**src/rtl/lbm_step_scheduler.sv**
```systemverilog
// Top-level sequencer for the lattice-Boltzmann datapath: sweeps cells into the
// collide/stream pipeline, drains it, swaps ping-pong banks and hands frames to readout.
module lbm_step_scheduler #(
  parameter int DEPTH         = 2500,
  parameter int ADDRESS_WIDTH = 12,
  parameter int PIPE_LATENCY  = 6,
  parameter int STEP_WIDTH    = 8,
  parameter int FRAME_WIDTH   = 16
) (
  input  logic                     clk,
  input  logic                     rst,
  input  logic                     start,
  input  logic                     stop,
  input  logic [STEP_WIDTH-1:0]    steps_per_frame,
  input  logic                     cell_ready,
  output logic                     cell_valid,
  output logic [ADDRESS_WIDTH-1:0] cell_addr,
  output logic                     bank_sel,
  output logic                     frame_ready,
  input  logic                     readout_done,
  output logic                     busy,
  output logic [STEP_WIDTH-1:0]    step_count,
  output logic [FRAME_WIDTH-1:0]   frame_count
);

  typedef enum logic [2:0] {
    S_IDLE,
    S_SWEEP,
    S_DRAIN,
    S_SWAP,
    S_READOUT
  } state_t;

  localparam int DRAIN_WIDTH = $clog2(PIPE_LATENCY + 1);
  localparam logic [ADDRESS_WIDTH-1:0] LAST_ADDR  = ADDRESS_WIDTH'(DEPTH - 1);
  localparam logic [DRAIN_WIDTH-1:0]   DRAIN_LOAD = DRAIN_WIDTH'(PIPE_LATENCY);

  state_t                   state_q, state_d;
  logic                     cell_valid_d;
  logic [ADDRESS_WIDTH-1:0] cell_addr_d;
  logic                     bank_sel_d;
  logic                     frame_ready_d;
  logic                     busy_d;
  logic [STEP_WIDTH-1:0]    step_count_d;
  logic [STEP_WIDTH-1:0]    step_inc;
  logic [FRAME_WIDTH-1:0]   frame_count_d;
  logic                     stop_q, stop_d;
  logic [STEP_WIDTH-1:0]    steps_q, steps_d;
  logic [DRAIN_WIDTH-1:0]   drain_q, drain_d;

  // NOTE: every signal gets a default before the case so no path leaves one unassigned (no latches).
  always_comb begin
    state_d       = state_q;
    cell_valid_d  = cell_valid;
    cell_addr_d   = cell_addr;
    bank_sel_d    = bank_sel;
    frame_ready_d = 1'b0;
    step_count_d  = step_count;
    frame_count_d = frame_count;
    stop_d        = stop_q;
    steps_d       = steps_q;
    drain_d       = drain_q;
    step_inc      = step_count + STEP_WIDTH'(1);

    // A stop pulse is remembered until the next frame boundary; it means nothing in IDLE.
    if (state_q != S_IDLE && stop) stop_d = 1'b1;

    unique case (state_q)
      S_IDLE: begin
        if (start) begin
          steps_d      = (steps_per_frame == '0) ? STEP_WIDTH'(1) : steps_per_frame;
          step_count_d = '0;
          cell_valid_d = 1'b1;
          cell_addr_d  = '0;
          state_d      = S_SWEEP;
        end
      end
      S_SWEEP: begin
        if (cell_valid && cell_ready) begin
          if (cell_addr == LAST_ADDR) begin
            cell_valid_d = 1'b0;
            cell_addr_d  = '0;
            drain_d      = DRAIN_LOAD;
            state_d      = S_DRAIN;
          end else begin
            cell_addr_d = cell_addr + ADDRESS_WIDTH'(1);
          end
        end
      end
      S_DRAIN: begin
        drain_d = drain_q - DRAIN_WIDTH'(1);
        if (drain_q <= DRAIN_WIDTH'(1)) state_d = S_SWAP;
      end
      S_SWAP: begin
        bank_sel_d = ~bank_sel;
        if (step_inc == steps_q) begin
          step_count_d  = '0;
          frame_ready_d = 1'b1;
          state_d       = S_READOUT;
        end else begin
          step_count_d = step_inc;
          cell_valid_d = 1'b1;
          state_d      = S_SWEEP;
        end
      end
      S_READOUT: begin
        if (readout_done) begin
          frame_count_d = frame_count + FRAME_WIDTH'(1);
          // A stop arriving with the last readout beat still ends this frame.
          if (stop_q || stop) begin
            stop_d  = 1'b0;
            state_d = S_IDLE;
          end else begin
            cell_valid_d = 1'b1;
            state_d      = S_SWEEP;
          end
        end
      end
      default: state_d = S_IDLE;
    endcase

    busy_d = (state_d != S_IDLE);
  end

  // NOTE: state updates use non-blocking assignments so every register samples pre-edge values.
  always_ff @(posedge clk) begin
    if (rst) begin
      state_q     <= S_IDLE;
      cell_valid  <= 1'b0;
      cell_addr   <= '0;
      bank_sel    <= 1'b0;
      frame_ready <= 1'b0;
      busy        <= 1'b0;
      step_count  <= '0;
      frame_count <= '0;
      stop_q      <= 1'b0;
      steps_q     <= STEP_WIDTH'(1);
      drain_q     <= '0;
    end else begin
      state_q     <= state_d;
      cell_valid  <= cell_valid_d;
      cell_addr   <= cell_addr_d;
      bank_sel    <= bank_sel_d;
      frame_ready <= frame_ready_d;
      busy        <= busy_d;
      step_count  <= step_count_d;
      frame_count <= frame_count_d;
      stop_q      <= stop_d;
      steps_q     <= steps_d;
      drain_q     <= drain_d;
    end
  end

endmodule
```
**config.mk**
```make
export PLATFORM = ihp-sg13g2
export DESIGN_NAME = lbm_step_scheduler
export DESIGN_NICKNAME = d
export VERILOG_FILES = /design/src/rtl/lbm_step_scheduler.sv
export SDC_FILE = /design/constraint.sdc
export NUM_CORES = 1
export LEC_CHECK = 0
export BUFFER_PORTS_ARGS = -buffer_cell sg13g2_buf_2
export CORE_AREA = 20 20 119 122
export CTS_CLUSTER_DIAMETER = 200
export DETAILED_ROUTE_END_ITERATION = 10
export DIE_AREA = 0 0 139 142
export GPL_TIMING_DRIVEN = 0
export PLACE_DENSITY_LB_ADDON = 0.25
export SLEW_MARGIN = 20
export SYNTH_ARGS = -nofsm -noshare
export SYNTH_HDL_FRONTEND = slang
export SYNTH_SLANG_ARGS = --single-unit
```
**constraint.sdc**
```tcl
create_clock -name clk -period 1.8 [get_ports clk]
set_input_delay 0.09 -clock clk [delete_from_list [all_inputs] [get_ports clk]]
set_output_delay 0.09 -clock clk [all_outputs]
set_load 0.05 [all_outputs]
```
==> summary.md, run 1 <==
| Metric | Value |
|---|---|
| RSZ-0062 raised after global routing | `false` |
| Final setup fails | `0` |
| Max-fanout violation count | `0` |
| Vias | `2,515` |
| CTS tree | `built` |
| Top cells by area, synth | `dfrbpq_1, nor2_1, xor2_1, nand2_1, xnor2_1` |
| CP Capture Type | `flip-flop` |
| Antenna-violating nets left | `0` |
| Finished Core Util | `roughly 68%` |
| Vias per cell | `5.444` |
| Drt pass-1 iters | `4` |
| Hold Slack | `around 0.031 ns` |
| Fillers | `about 480` |
| Nets | `477` |
| Sink Count | `55` |
| Crit-path cells | `buf_2, and3_1, buf_1, and3_1, mux2_1, mux2_1, buf_2, buf_1, nand3_1, a21oi_1` |
| Die ar. | `0.01974 mm²` |
| Register area share after synthesis | `49.57%` |
| Layout area overhead | `20.46%` |
| Top-level port count | `between 50 and 60` |
| Worst Setup SP | `step_count[1]` |
| Total negative slack | `0 ns` |
| Cell area after synthesis | `0.005436 mm²` |
| # diodes | `0` |
| Reg2reg path depth | `10` |
| Core ar. | `0.009671 mm²` |
| Clock Skews | `roughly 0.0033 ns` |
| Area leader, netlist | `dfrbpq_1` |
| Hold_sp | `steps_per_frame[1]` |
| CP Data Arrival Time | `1.72 ns` |
| Total track usage | `6.956%` |
| GPL Wtd Cong | `0.4993` |
| Place WS | `between 0.15 and 0.2 ns` |
| Worst slew margin | `86.74%` |
| H-tree depth | `3` |
| CP Launch Type | `flip-flop` |
| Clk slew on worst S/H paths | `0.05 ns` |
| Root buf cell | `buf_4` |
| Metal2 wire length | `5.520 mm` |
| Metal3 Routed Length | `4.088 mm` |
| DP HPWL | `roughly 7.8 mm` |
| Cell Pwr Density | `344.0 mW/mm²` |
| Max Clock Freq | `615.6 MHz` |
| Multi-input gate area | `approximately 0.0026 mm²` |
| Measured slew at the worst slew-check pin | `~0.33 ns` |
| FF-to-FF Start | `step_count[1]` |
| Tmin final | `around 1.6 ns` |
| Data required, critical path | `1.90 ns` |
| Worst vdd ir | `around 0.0068 V` |
| Yosys top cell area share | `between 40% and 50%` |
| Die width | `139 µm` |
| Clock latency at the later pin of the worst-skew pair | `between 0.2 and 0.25 ns` |
| Buffers added on ports | `53` |
| Max stage delay on crit path | `around 0.21 ns` |
| Slowest CP cell | `dfrbpq_1` |
| First-pass GRT wire length | `15.61 mm` |
| Num CTS Buffers | `9` |
| Global route overflow | `0` |
| Flop2flop setup slack | `0.18 ns` |
| Routed len/inst | `21.14 µm` |
| Run status | `finished, final reports clean` |
| Final WL | `9.767 mm` |
| Share of cells above drive strength 1 | `15.58%` |
| Max clock buf depth | `2` |
| Largest net degree at the start of global routing | `9` |
| Slew Viols, Final | `0` |
| Initial Utilization | `56.21%` |
| Final hold viol count | `0` |
| Worst r2r dst | `state_q[2]` |
| Syn Inst Count | `331` |
| MaxCap Viol Count | `0` |
| Cell variety after synth | `32` |
| Initial antenna violation count | `0` |
| Crit Path Max Fanout | `8` |
| Ys Warns | `1` |
| Setup Buffers After CTS | `0` |
| Critical path class | `flip-flop to flip-flop` |
| DRC | `0` |
| Die Span Y | `142 µm` |
| Standard-cell rows | `26` |
| HP Class | `primary input to flip-flop` |
| Crit path capture | `state_q[2]` |
| Mean post-synth cell area | `around 16 µm²` |
| Sequential standard cell area | `around 0.0027 mm²` |
| Total power | `2.252 mW` |
| Metal4 routed WL | `158 µm` |
| Tapcell Cnt | `0` |
| Initial DRC count | `150` |
| Vias in the first global route | `2,586` |
| Top_reg_cell synth | `dfrbpq_1` |
| Synth Register Bits | `55` |
| Final period utilization | `90.25%` |
| Lkg Pwr | `223.8 nW` |
| Worst setup margin | `0.1756 ns` |
flip-flops by register name (all words and copies together) (netlist names):
name and count:
drain_q 3, cell_addr 12, steps_q 8, busy 1, bank_sel 1, stop_q 1, frame_ready 1, frame_count 16
cell_valid 1, state_q 3, step_count 8
stage by stage:
stage	instances	cell area [µm²]
floorplan	385	5828
global placement	438	6309
detailed placement	452	6410
CTS	462	6546
global route	462	6548
finish	462	6548
layer usage:
metal   track usage, %  vias up  share of wire [%]
Metal1               -     1395                  -
Metal2           18.96     1087                 57
Metal3           10.10       33                 42
Metal4               0        0                1.6
Metal5               0        -                  0
Yosys cell counts (3+ instances only):
| cell | number |
|---|---|
| xnor2_1 | 16 |
| o21ai_1 | 4 |
| buf_2 | 3 |
| a21o_1 | 6 |
| mux2_1 | 3 |
| a22oi_1 | 8 |
| nor2b_1 | 8 |
| nand2b_1 | 10 |
| a221oi_1 | 4 |
| nand3_1 | 22 |
| buf_1 | 10 |
| or4_1 | 7 |
| dfrbpq_1 | 55 |
| nand4_1 | 10 |
| xor2_1 | 19 |
| nor4_1 | 4 |
| and3_1 | 6 |
| nand2_1 | 35 |
| inv_1 | 11 |
| a21oi_1 | 17 |
| nand3b_1 | 3 |
| nor3_1 | 10 |
| nor2_1 | 39 |
| and2_1 | 11 |
worst max-delay path, delay by kind of cell, from the launching register on:
family | cells | cell delay (ns)
flip-flops | 1 | 0.21
multiplexers | 2 | 0.19
AO/OA/AOI/OAI | 1 | 0.12
buffers and inverters | 4 | 0.51
AND/OR/NAND/NOR | 3 | 0.48
area by class of cell:
class | count | area share, %
Sequential cell | 55 | 41.15
Multi-Input combinational cell | 251 | 39.32
Timing Repair Buffer | 67 | 8.922
Tie cell | 55 | 6.096
Clock buffer | 9 | 1.995
Buffer | 13 | 1.524
Inverter | 11 | 0.9144
Clock inverter | 1 | 0.08313
placed cells by master, fill, tap and decap left out, types with 3 or more instances in the layout:
| cell type | Yosys | routed |
|---|---|---|
| nor4_1 | 4 | 4 |
| mux2_1 | 3 | 3 |
| a221oi_1 | 4 | 4 |
| a21o_1 | 6 | 6 |
| or4_1 | 7 | 7 |
| dfrbpq_1 | 55 | 55 |
| nor2_1 | 39 | 39 |
| nand4_1 | 10 | 10 |
| buf_4 | 0 | 9 |
| a22oi_1 | 8 | 8 |
| and2_1 | 11 | 11 |
| nand2b_1 | 10 | 10 |
| xor2_1 | 19 | 19 |
| nand3b_1 | 3 | 3 |
| buf_2 | 3 | 57 |
| inv_1 | 11 | 12 |
| nor3_1 | 10 | 10 |
| buf_1 | 10 | 23 |
| tiehi | 1 | 55 |
| nor2b_1 | 8 | 8 |
| and3_1 | 6 | 6 |
| nand3_1 | 22 | 22 |
| xnor2_1 | 16 | 16 |
| nand2_1 | 35 | 35 |
| o21ai_1 | 4 | 4 |
| a21oi_1 | 17 | 17 |
what timing repair did:
item	CTS	global route
resized for setup	0	1
setup endpoints to repair	0	3
endpoints found under the hold margin	0	0
hold buffers	0	0
how the worst min path moves through the flow:
stage / depth (start not counted) / end / slack (ns)
CTS: 3 / steps_q[5] / 0.02
finish: 3 / steps_q[1] / 0.03
global placement: 3 / steps_q[5] / 0.27
detailed placement: 3 / steps_q[1] / 0.27
global route: 3 / steps_q[4] / 0.002
floorplan: 2 / steps_q[1] / 0.20
where the power goes:
group / internal, mW / total, mW / switching [mW]
combinational: 0.0482 / 0.141 / 0.0928
clock: 0.186 / 0.434 / 0.248
sequential: 1.67 / 1.68 / 0.00973
total: 1.90 / 2.25 / 0.351
kinds of logic after synthesis:
group                  share of synthesized area (%)
flip-flops                                     49.57
buffers and inverters                          2.937
XOR/XNOR                                       9.346
multiplexers                                   1.001
other                                         0.1335
AO/OA/AOI/OAI                                  7.572
AND/OR/NAND/NOR                                29.44
(Power assumes the default switching activity.)
==> inputs of run 2 (changes only) <==
--- a/config.mk
+++ b/config.mk
@@ -5,11 +5,11 @@
 export SDC_FILE = /design/constraint.sdc
 export NUM_CORES = 1
 export LEC_CHECK = 0
-export BUFFER_PORTS_ARGS = -buffer_cell sg13g2_buf_2
-export CORE_AREA = 20 20 119 122
+export BUFFER_PORTS_ARGS = -buffer_cell sg13g2_buf_4
+export CORE_AREA = 20 20 125 128
 export CTS_CLUSTER_DIAMETER = 200
 export DETAILED_ROUTE_END_ITERATION = 10
-export DIE_AREA = 0 0 139 142
+export DIE_AREA = 0 0 145 148
 export GPL_TIMING_DRIVEN = 0
 export PLACE_DENSITY_LB_ADDON = 0.25
 export SLEW_MARGIN = 20
==> constraint.sdc (replaced) <==
create_clock -name clk -period 1.4 [get_ports clk]
set_input_delay 0.07 -clock clk [delete_from_list [all_inputs] [get_ports clk]]
set_output_delay 0.07 -clock clk [all_outputs]
set_load 0.05 [all_outputs]
==> run 2 against run 1 <==
Net effect:
- worst hold slack worse by 0.012 ns
- final area up 11%
- critical path depth down 2
- global-route usage up 0.071 points
- clock power up 49%
- routed wire length up 12%
- maximum frequency up 22%
- via count up 9.5%
- total power up 35%
- clock-buffer cell count up 6
- largest cell class unchanged
- largest power group unchanged
==> summary.md, run 2 (same netlist as run 1, synthesis figures left out) <==
| Metric | Value |
|---|---|
| Vias | `2,753 (+9.5%)` |
| Max Clock Freq | `748.6 MHz (+22%)` |
| Final setup fails | `0 (unchanged)` |
| # diodes | `0 (unchanged)` |
| Share of cells above drive strength 1 | `19.44% (+3.9 points)` |
| HP Class | `primary input to flip-flop` |
| Slew Viols, Final | `0 (unchanged)` |
| Buffers added on ports | `53 (unchanged)` |
| Most flops, register | `frame_count` |
| Slowest CP cell | `dfrbpq_2` |
| Flop2flop setup slack | `0.06 ns (-0.11 ns)` |
| Data required, critical path | `1.54 ns (-0.36 ns)` |
| Sink Count | `55 (unchanged)` |
| Crit Path Max Fanout | `7 (-1)` |
| Max-fanout violation count | `0 (unchanged)` |
| Hold Path Stages | `3 (unchanged)` |
| Tmin final | `1.336 ns (-0.2885 ns)` |
| Crit-path cells | `xor2_1, nor4_2, a22oi_1, nor3_2, buf_8, nand3_1, buf_1, a21o_1` |
| Core ar. | `0.01068 mm² (+10%)` |
| Worst r2r dst | `cell_valid` |
| Worst vdd ir | `0.005450 V (-20%)` |
| Reg2reg path depth | `8 (-2)` |
| Max stage delay on crit path | `0.22 ns (about the same)` |
| CP Launch Type | `flip-flop` |
| Routed len/inst | `21.98 µm (+4.0%)` |
| Final period utilization | `95.42% (+5.2 points)` |
| Largest net degree at the start of global routing | `9 (unchanged)` |
| Measured slew at the worst slew-check pin | `0.3282 ns (-0.004301 ns)` |
| Initial DRC count | `184 (+23%)` |
| Most frequent cells in the layout | `buf_4, tiehi, dfrbpq_1` |
| First-pass GRT wire length | `17.11 mm (+9.6%)` |
| Layout area overhead | `34.31%` |
| Final hold viol count | `0 (unchanged)` |
| Lkg Pwr | `250.4 nW (+12%)` |
| Place WS | `-0.2814 ns (-0.4366 ns)` |
| Largest registers | `frame_count x16, cell_addr x12` |
| DP HPWL | `8.277 mm (+6.0%)` |
| Total track usage | `7.027% (+0.071 points)` |
| GPL Wtd Cong | `0.5576 (+12%)` |
| CP Data Arrival Time | `1.47 ns (-0.25 ns)` |
| Most common cell after layout, fill and taps aside | `buf_4` |
| Hold_sp | `steps_per_frame[2]` |
| RSZ-0062 raised after global routing | `true` |
| Fillers | `541 (+12%)` |
| Num CTS Buffers | `9 (unchanged)` |
| Multi-input gate area | `0.002616 mm² (+1.6%)` |
| Sequential standard cell area | `0.002705 mm² (+0.40%)` |
| Clk slew on worst S/H paths | `0.05 ns (about the same)` |
| Clock latency at the later pin of the worst-skew pair | `0.24 ns (about the same)` |
| Top-level port count | `54 (unchanged)` |
| Run status | `finished, final reports clean` |
| Worst setup margin | `0.06409 ns (-0.1115 ns)` |
| Cell Pwr Density | `415.1 mW/mm² (+21%)` |
| Initial antenna violation count | `0 (unchanged)` |
| Die Span Y | `148 µm (+4.2%)` |
| Nets | `508 (+6.5%)` |
| Clock Skews | `0.004856 ns (+0.001603 ns)` |
| Vias in the first global route | `2,663 (+3.0%)` |
| Max clock buf depth | `2 (unchanged)` |
| Initial Utilization | `50.90% (-5.3 points)` |
| Standard-cell rows | `27 (+3.8%)` |
| Die width | `145 µm (+4.3%)` |
| CP Capture Type | `flip-flop` |
| Vias per cell | `5.517 (+1.3%)` |
| Critical path class | `flip-flop to flip-flop` |
| Worst Hold End | `steps_q[2]` |
| Die ar. | `0.02146 mm² (+8.7%)` |
| Antenna-violating nets left | `0 (unchanged)` |
| CTS tree | `built` |
| Total power | `3.031 mW (+35%)` |
| MaxCap Viol Count | `0 (unchanged)` |
| Root buf cell | `buf_4` |
| Global route overflow | `0 (unchanged)` |
| DRC | `0 (unchanged)` |
| Final WL | `10.97 mm (+12%)` |
| FF-to-FF Start | `step_count[2]` |
| H-tree depth | `3 (unchanged)` |
| Tapcell Cnt | `0 (unchanged)` |
| Worst slew margin | `86.91% (+0.17 points)` |
| Finished Core Util | `68.37% (+0.65 points)` |
| Max reg flops | `16 (unchanged)` |
| Drt pass-1 iters | `4 (unchanged)` |
==> run 2: worst max-delay path by stage <==
stage / to / from
floorplan: cell_valid / step_count[5]
global placement: cell_valid / step_count[3]
detailed placement: cell_valid / step_count[1]
CTS: state_q[2] / step_count[2]
global route: cell_valid / step_count[1]
finish: cell_valid / step_count[2]
==> run 2: power by group <==
group	switching [mW]	internal (mW)
clock	0.360	0.288
combinational	0.127	0.0994
sequential	0.0148	2.14
==> run 2: cell type report <==
type | instances | area share (%)
buffer | 10 | 1.044
clock buffer | 15 | 2.386
clock inverter | 1 | 0.07455
inverter | 11 | 0.8201
multi-input combinational | 251 | 35.83
sequential | 55 | 37.05
tie | 55 | 5.467
timing repair buffer | 101 | 17.32
==> run 2: per-layer routing <==
metal,wire length (µm),track usage (%)
Metal2,6365,20.09
Metal3,4262,9.482
Metal4,341,0
Metal5,0,0
==> run 2: worst max-delay path, delay by kind of cell (launching register included) <==
| family | cells | cell delay, ns |
|---|---|---|
| AND/OR/NAND/NOR | 3 | 0.43 |
| AO/OA/AOI/OAI | 2 | 0.23 |
| flip-flops | 1 | 0.22 |
| buffers and inverters | 2 | 0.22 |
| XOR/XNOR | 1 | 0.14 |
==> run 2: through the flow <==
stage	instance area, µm²	TNS, ns	cells	hold WS [ns]
finish	7301	0	499	0.01848
global route	7301	-0.1083	499	0.00009215
floorplan	5835	0	385	0.1758
CTS	7065	0	482	0.004533
global placement	6604	-0.3187	438	0.2472
detailed placement	6706	-2.039	452	0.2541
==> run 2: repair_timing <==
action,CTS,global route
hold buffers,3,2
pin swaps,6,7
setup endpoints to repair,16,17
endpoints found under the hold margin,3,2
setup buffers,12,17
resized for setup,14,17
==> inputs of run 3 (changes only) <==
--- a/config.mk
+++ b/config.mk
@@ -11,7 +11,7 @@
 export DETAILED_ROUTE_END_ITERATION = 10
 export DIE_AREA = 0 0 145 148
 export GPL_TIMING_DRIVEN = 0
-export PLACE_DENSITY_LB_ADDON = 0.25
+export PLACE_DENSITY = 0.78
 export SLEW_MARGIN = 20
 export SYNTH_ARGS = -nofsm -noshare
 export SYNTH_HDL_FRONTEND = slang
==> run 3 against run 2 <==
Net effect:
- via count grew 0.47%
- clock skew grew 0.0027 ns
- sequential share of layout area shrank 0.055 points
- maximum frequency grew 0.57%
- register-to-register slack is essentially flat
- setup slack gained 0.0076 ns
- critical endpoint is now frame_count[14]
- largest cell class unchanged
==> summary.md, run 3 (same netlist as run 1, synthesis figures left out) <==
| Metric | Value |
|---|---|
| Final hold viol count | `0 (unchanged)` |
| Die width | `145 µm (unchanged)` |
| CP Launch Type | `flip-flop` |
| Antenna-violating nets left | `0 (unchanged)` |
| Total power | `3.008 mW (-0.75%)` |
| Buffers added on ports | `53 (unchanged)` |
| Sw frac | `15.84% (-0.71 points)` |
| Metal4 routed WL | `400 µm (+17%)` |
| CTS tree | `built` |
| Total track usage | `6.966% (-0.061 points)` |
| Pint | `2.531 mW (about the same)` |
| Top-level port count | `54 (unchanged)` |
| Measured slew at the worst slew-check pin | `0.3285 ns (+0.0002441 ns)` |
| Tmin final | `1.328 ns (-0.007632 ns)` |
| Placed insts | `452 (unchanged)` |
| Die ar. | `0.02146 mm² (unchanged)` |
| Lkg Pwr | `252.1 nW (+0.70%)` |
| Layout area overhead | `34.51%` |
| H-tree depth | `3 (unchanged)` |
| Finished Core Util | `68.47% (+0.10 points)` |
| Fillers | `529 (-2.2%)` |
| Non-filler instance count after layout | `501 (+0.40%)` |
| Max Clock Freq | `752.9 MHz (+0.57%)` |
| Worst vdd ir | `0.01300 V (+140%)` |
| Sink Count | `55 (unchanged)` |
| Most common cell after layout, fill and taps aside | `buf_4` |
| Vias | `2,766 (+0.47%)` |
| Most flops, register | `frame_count` |
| Gate power share | `7.6% (about the same)` |
| Worst slew margin | `86.90% (about the same)` |
| Routed len/inst | `21.91 µm (-0.34%)` |
| Drt pass-1 iters | `4 (unchanged)` |
| Max-fanout violation count | `0 (unchanged)` |
| Slew Viols, Final | `0 (unchanged)` |
| Crit-path cells | `and4_1, nand4_1, nor4_2, buf_1, nand2_1, xor2_1, nor2_1` |
| Global route overflow | `0 (unchanged)` |
| P_sw | `0.4766 mW (-5.0%)` |
| Final setup fails | `0 (unchanged)` |
| Cell Pwr Density | `411.4 mW/mm² (-0.90%)` |
| Initial Utilization | `50.90% (unchanged)` |
| Total negative slack | `0 ns (unchanged)` |
| Seq pwr share | `71.7% (+0.5 points)` |
| Root buf cell | `buf_4` |
| Clock Skews | `0.007535 ns (+0.002679 ns)` |
| CP Capture Type | `flip-flop` |
| Max stage delay on crit path | `0.25 ns (+0.03 ns)` |
| HP Class | `primary input to flip-flop` |
| Share of cells above drive strength 1 | `19.76% (+0.32 points)` |
| Nets | `510 (+0.39%)` |
| Critical path class | `flip-flop to flip-flop` |
| Largest net degree at the start of global routing | `9 (unchanged)` |
| Final WL | `10.98 mm (about the same)` |
| MaxCap Viol Count | `0 (unchanged)` |
| Max clock buf depth | `2 (unchanged)` |
| Top Layer Used | `Metal5` |
| Final period utilization | `94.88% (-0.55 points)` |
| Initial DRC count | `147 (-20%)` |
| Clock latency at the later pin of the worst-skew pair | `0.23 ns (about the same)` |
| Data required, critical path | `1.51 ns (-0.03 ns)` |
| Metal2 wire length | `6.230 mm (-2.1%)` |
| Num CTS Buffers | `9 (unchanged)` |
| Crit Path Max Fanout | `5 (-2)` |
| Hold Slack | `0.01642 ns (-0.002060 ns)` |
| Clk slew on worst S/H paths | `0.05 ns (about the same)` |
| Tapcell Cnt | `0 (unchanged)` |
| Initial antenna violation count | `0 (unchanged)` |
| DRC | `0 (unchanged)` |
| Most frequent cells in the layout | `buf_4, tiehi, buf_1` |
| Finished Cell Area | `0.007312 mm² (+0.15%)` |
| Place WS | `-0.3445 ns (-0.06313 ns)` |
| Placement-stage cell area | `0.006706 mm² (unchanged)` |
| Largest registers | `frame_count x16, cell_addr x12` |
| Core ar. | `0.01068 mm² (unchanged)` |
| Vias per cell | `5.521 (about the same)` |
| Vias in the first global route | `2,707 (+1.7%)` |
| Standard-cell rows | `27 (unchanged)` |
| Metal3 Routed Length | `4.328 mm (+1.5%)` |
| # diodes | `0 (unchanged)` |
| First-pass GRT wire length | `17.16 mm (+0.33%)` |
| Worst setup margin | `0.07172 ns (+0.007633 ns)` |
| Run status | `finished, final reports clean` |
| DP HPWL | `8.432 mm (+1.9%)` |
| CP Data Arrival Time | `1.44 ns (-0.03 ns)` |
| Die Span Y | `148 µm (unchanged)` |
| GPL Wtd Cong | `0.5542 (-0.61%)` |
| Clk pwr share | `20.6% (-0.8 points)` |
| Slowest CP cell | `dfrbpq_1` |
| Max reg flops | `16 (unchanged)` |
[run 3: final timing paths]
path,startpoint,end,slack [ns],depth (start not counted)
setup / recovery,frame_count[6],frame_count[14],0.07,7
hold / removal,steps_per_frame[4],steps_q[4],0.02,3
setup reg to reg,frame_count[6],frame_count[14],0.07,7
hold reg to reg,stop_q,stop_q,0.29,2
[run 3: area by class of cell]
cell class,instances,area (µm²),area share (%)
plain buffers,11,83.46,1.141
clock buffers,15,174.2,2.382
clock inverters,1,5.443,0.07444
inverters,11,59.88,0.8189
multi-input cells,251,2635,36.03
flip-flops and latches,55,2705,37.00
tie cells,55,399.2,5.459
repair buffers,102,1250,17.10
[run 3: power groups by stage]
stage,clock (mW),combinational (mW),sequential [mW]
after floorplan,0,0.108,2.19
after global placement,0,0.177,2.19
after detailed placement,0,0.191,2.19
after CTS,0.650,0.198,2.16
after global routing,0.701,0.251,2.16
final,0.621,0.229,2.16
[run 3: worst max-delay path: cells and delay by family (launching register included)]
family        cells  cell delay [ns]
simple gates      5             0.73
flops             1             0.25
xor+xnor          1             0.11
buf+inv           1             0.11
[run 3: timing repair]
action                                  CTS  global route
hold buffers                              1             3
pin swaps                                 6             6
resized for setup                        14            17
setup buffers                            12            19
endpoints found under the setup margin   17            20
endpoints found under the hold margin     1             3
[run 3: routing by layer]
layer,vias to the layer above,track usage (%)
Metal3,72,9.659
Metal5,-,0
Metal4,3,0.1537
Metal1,1464,-
Metal2,1227,19.41
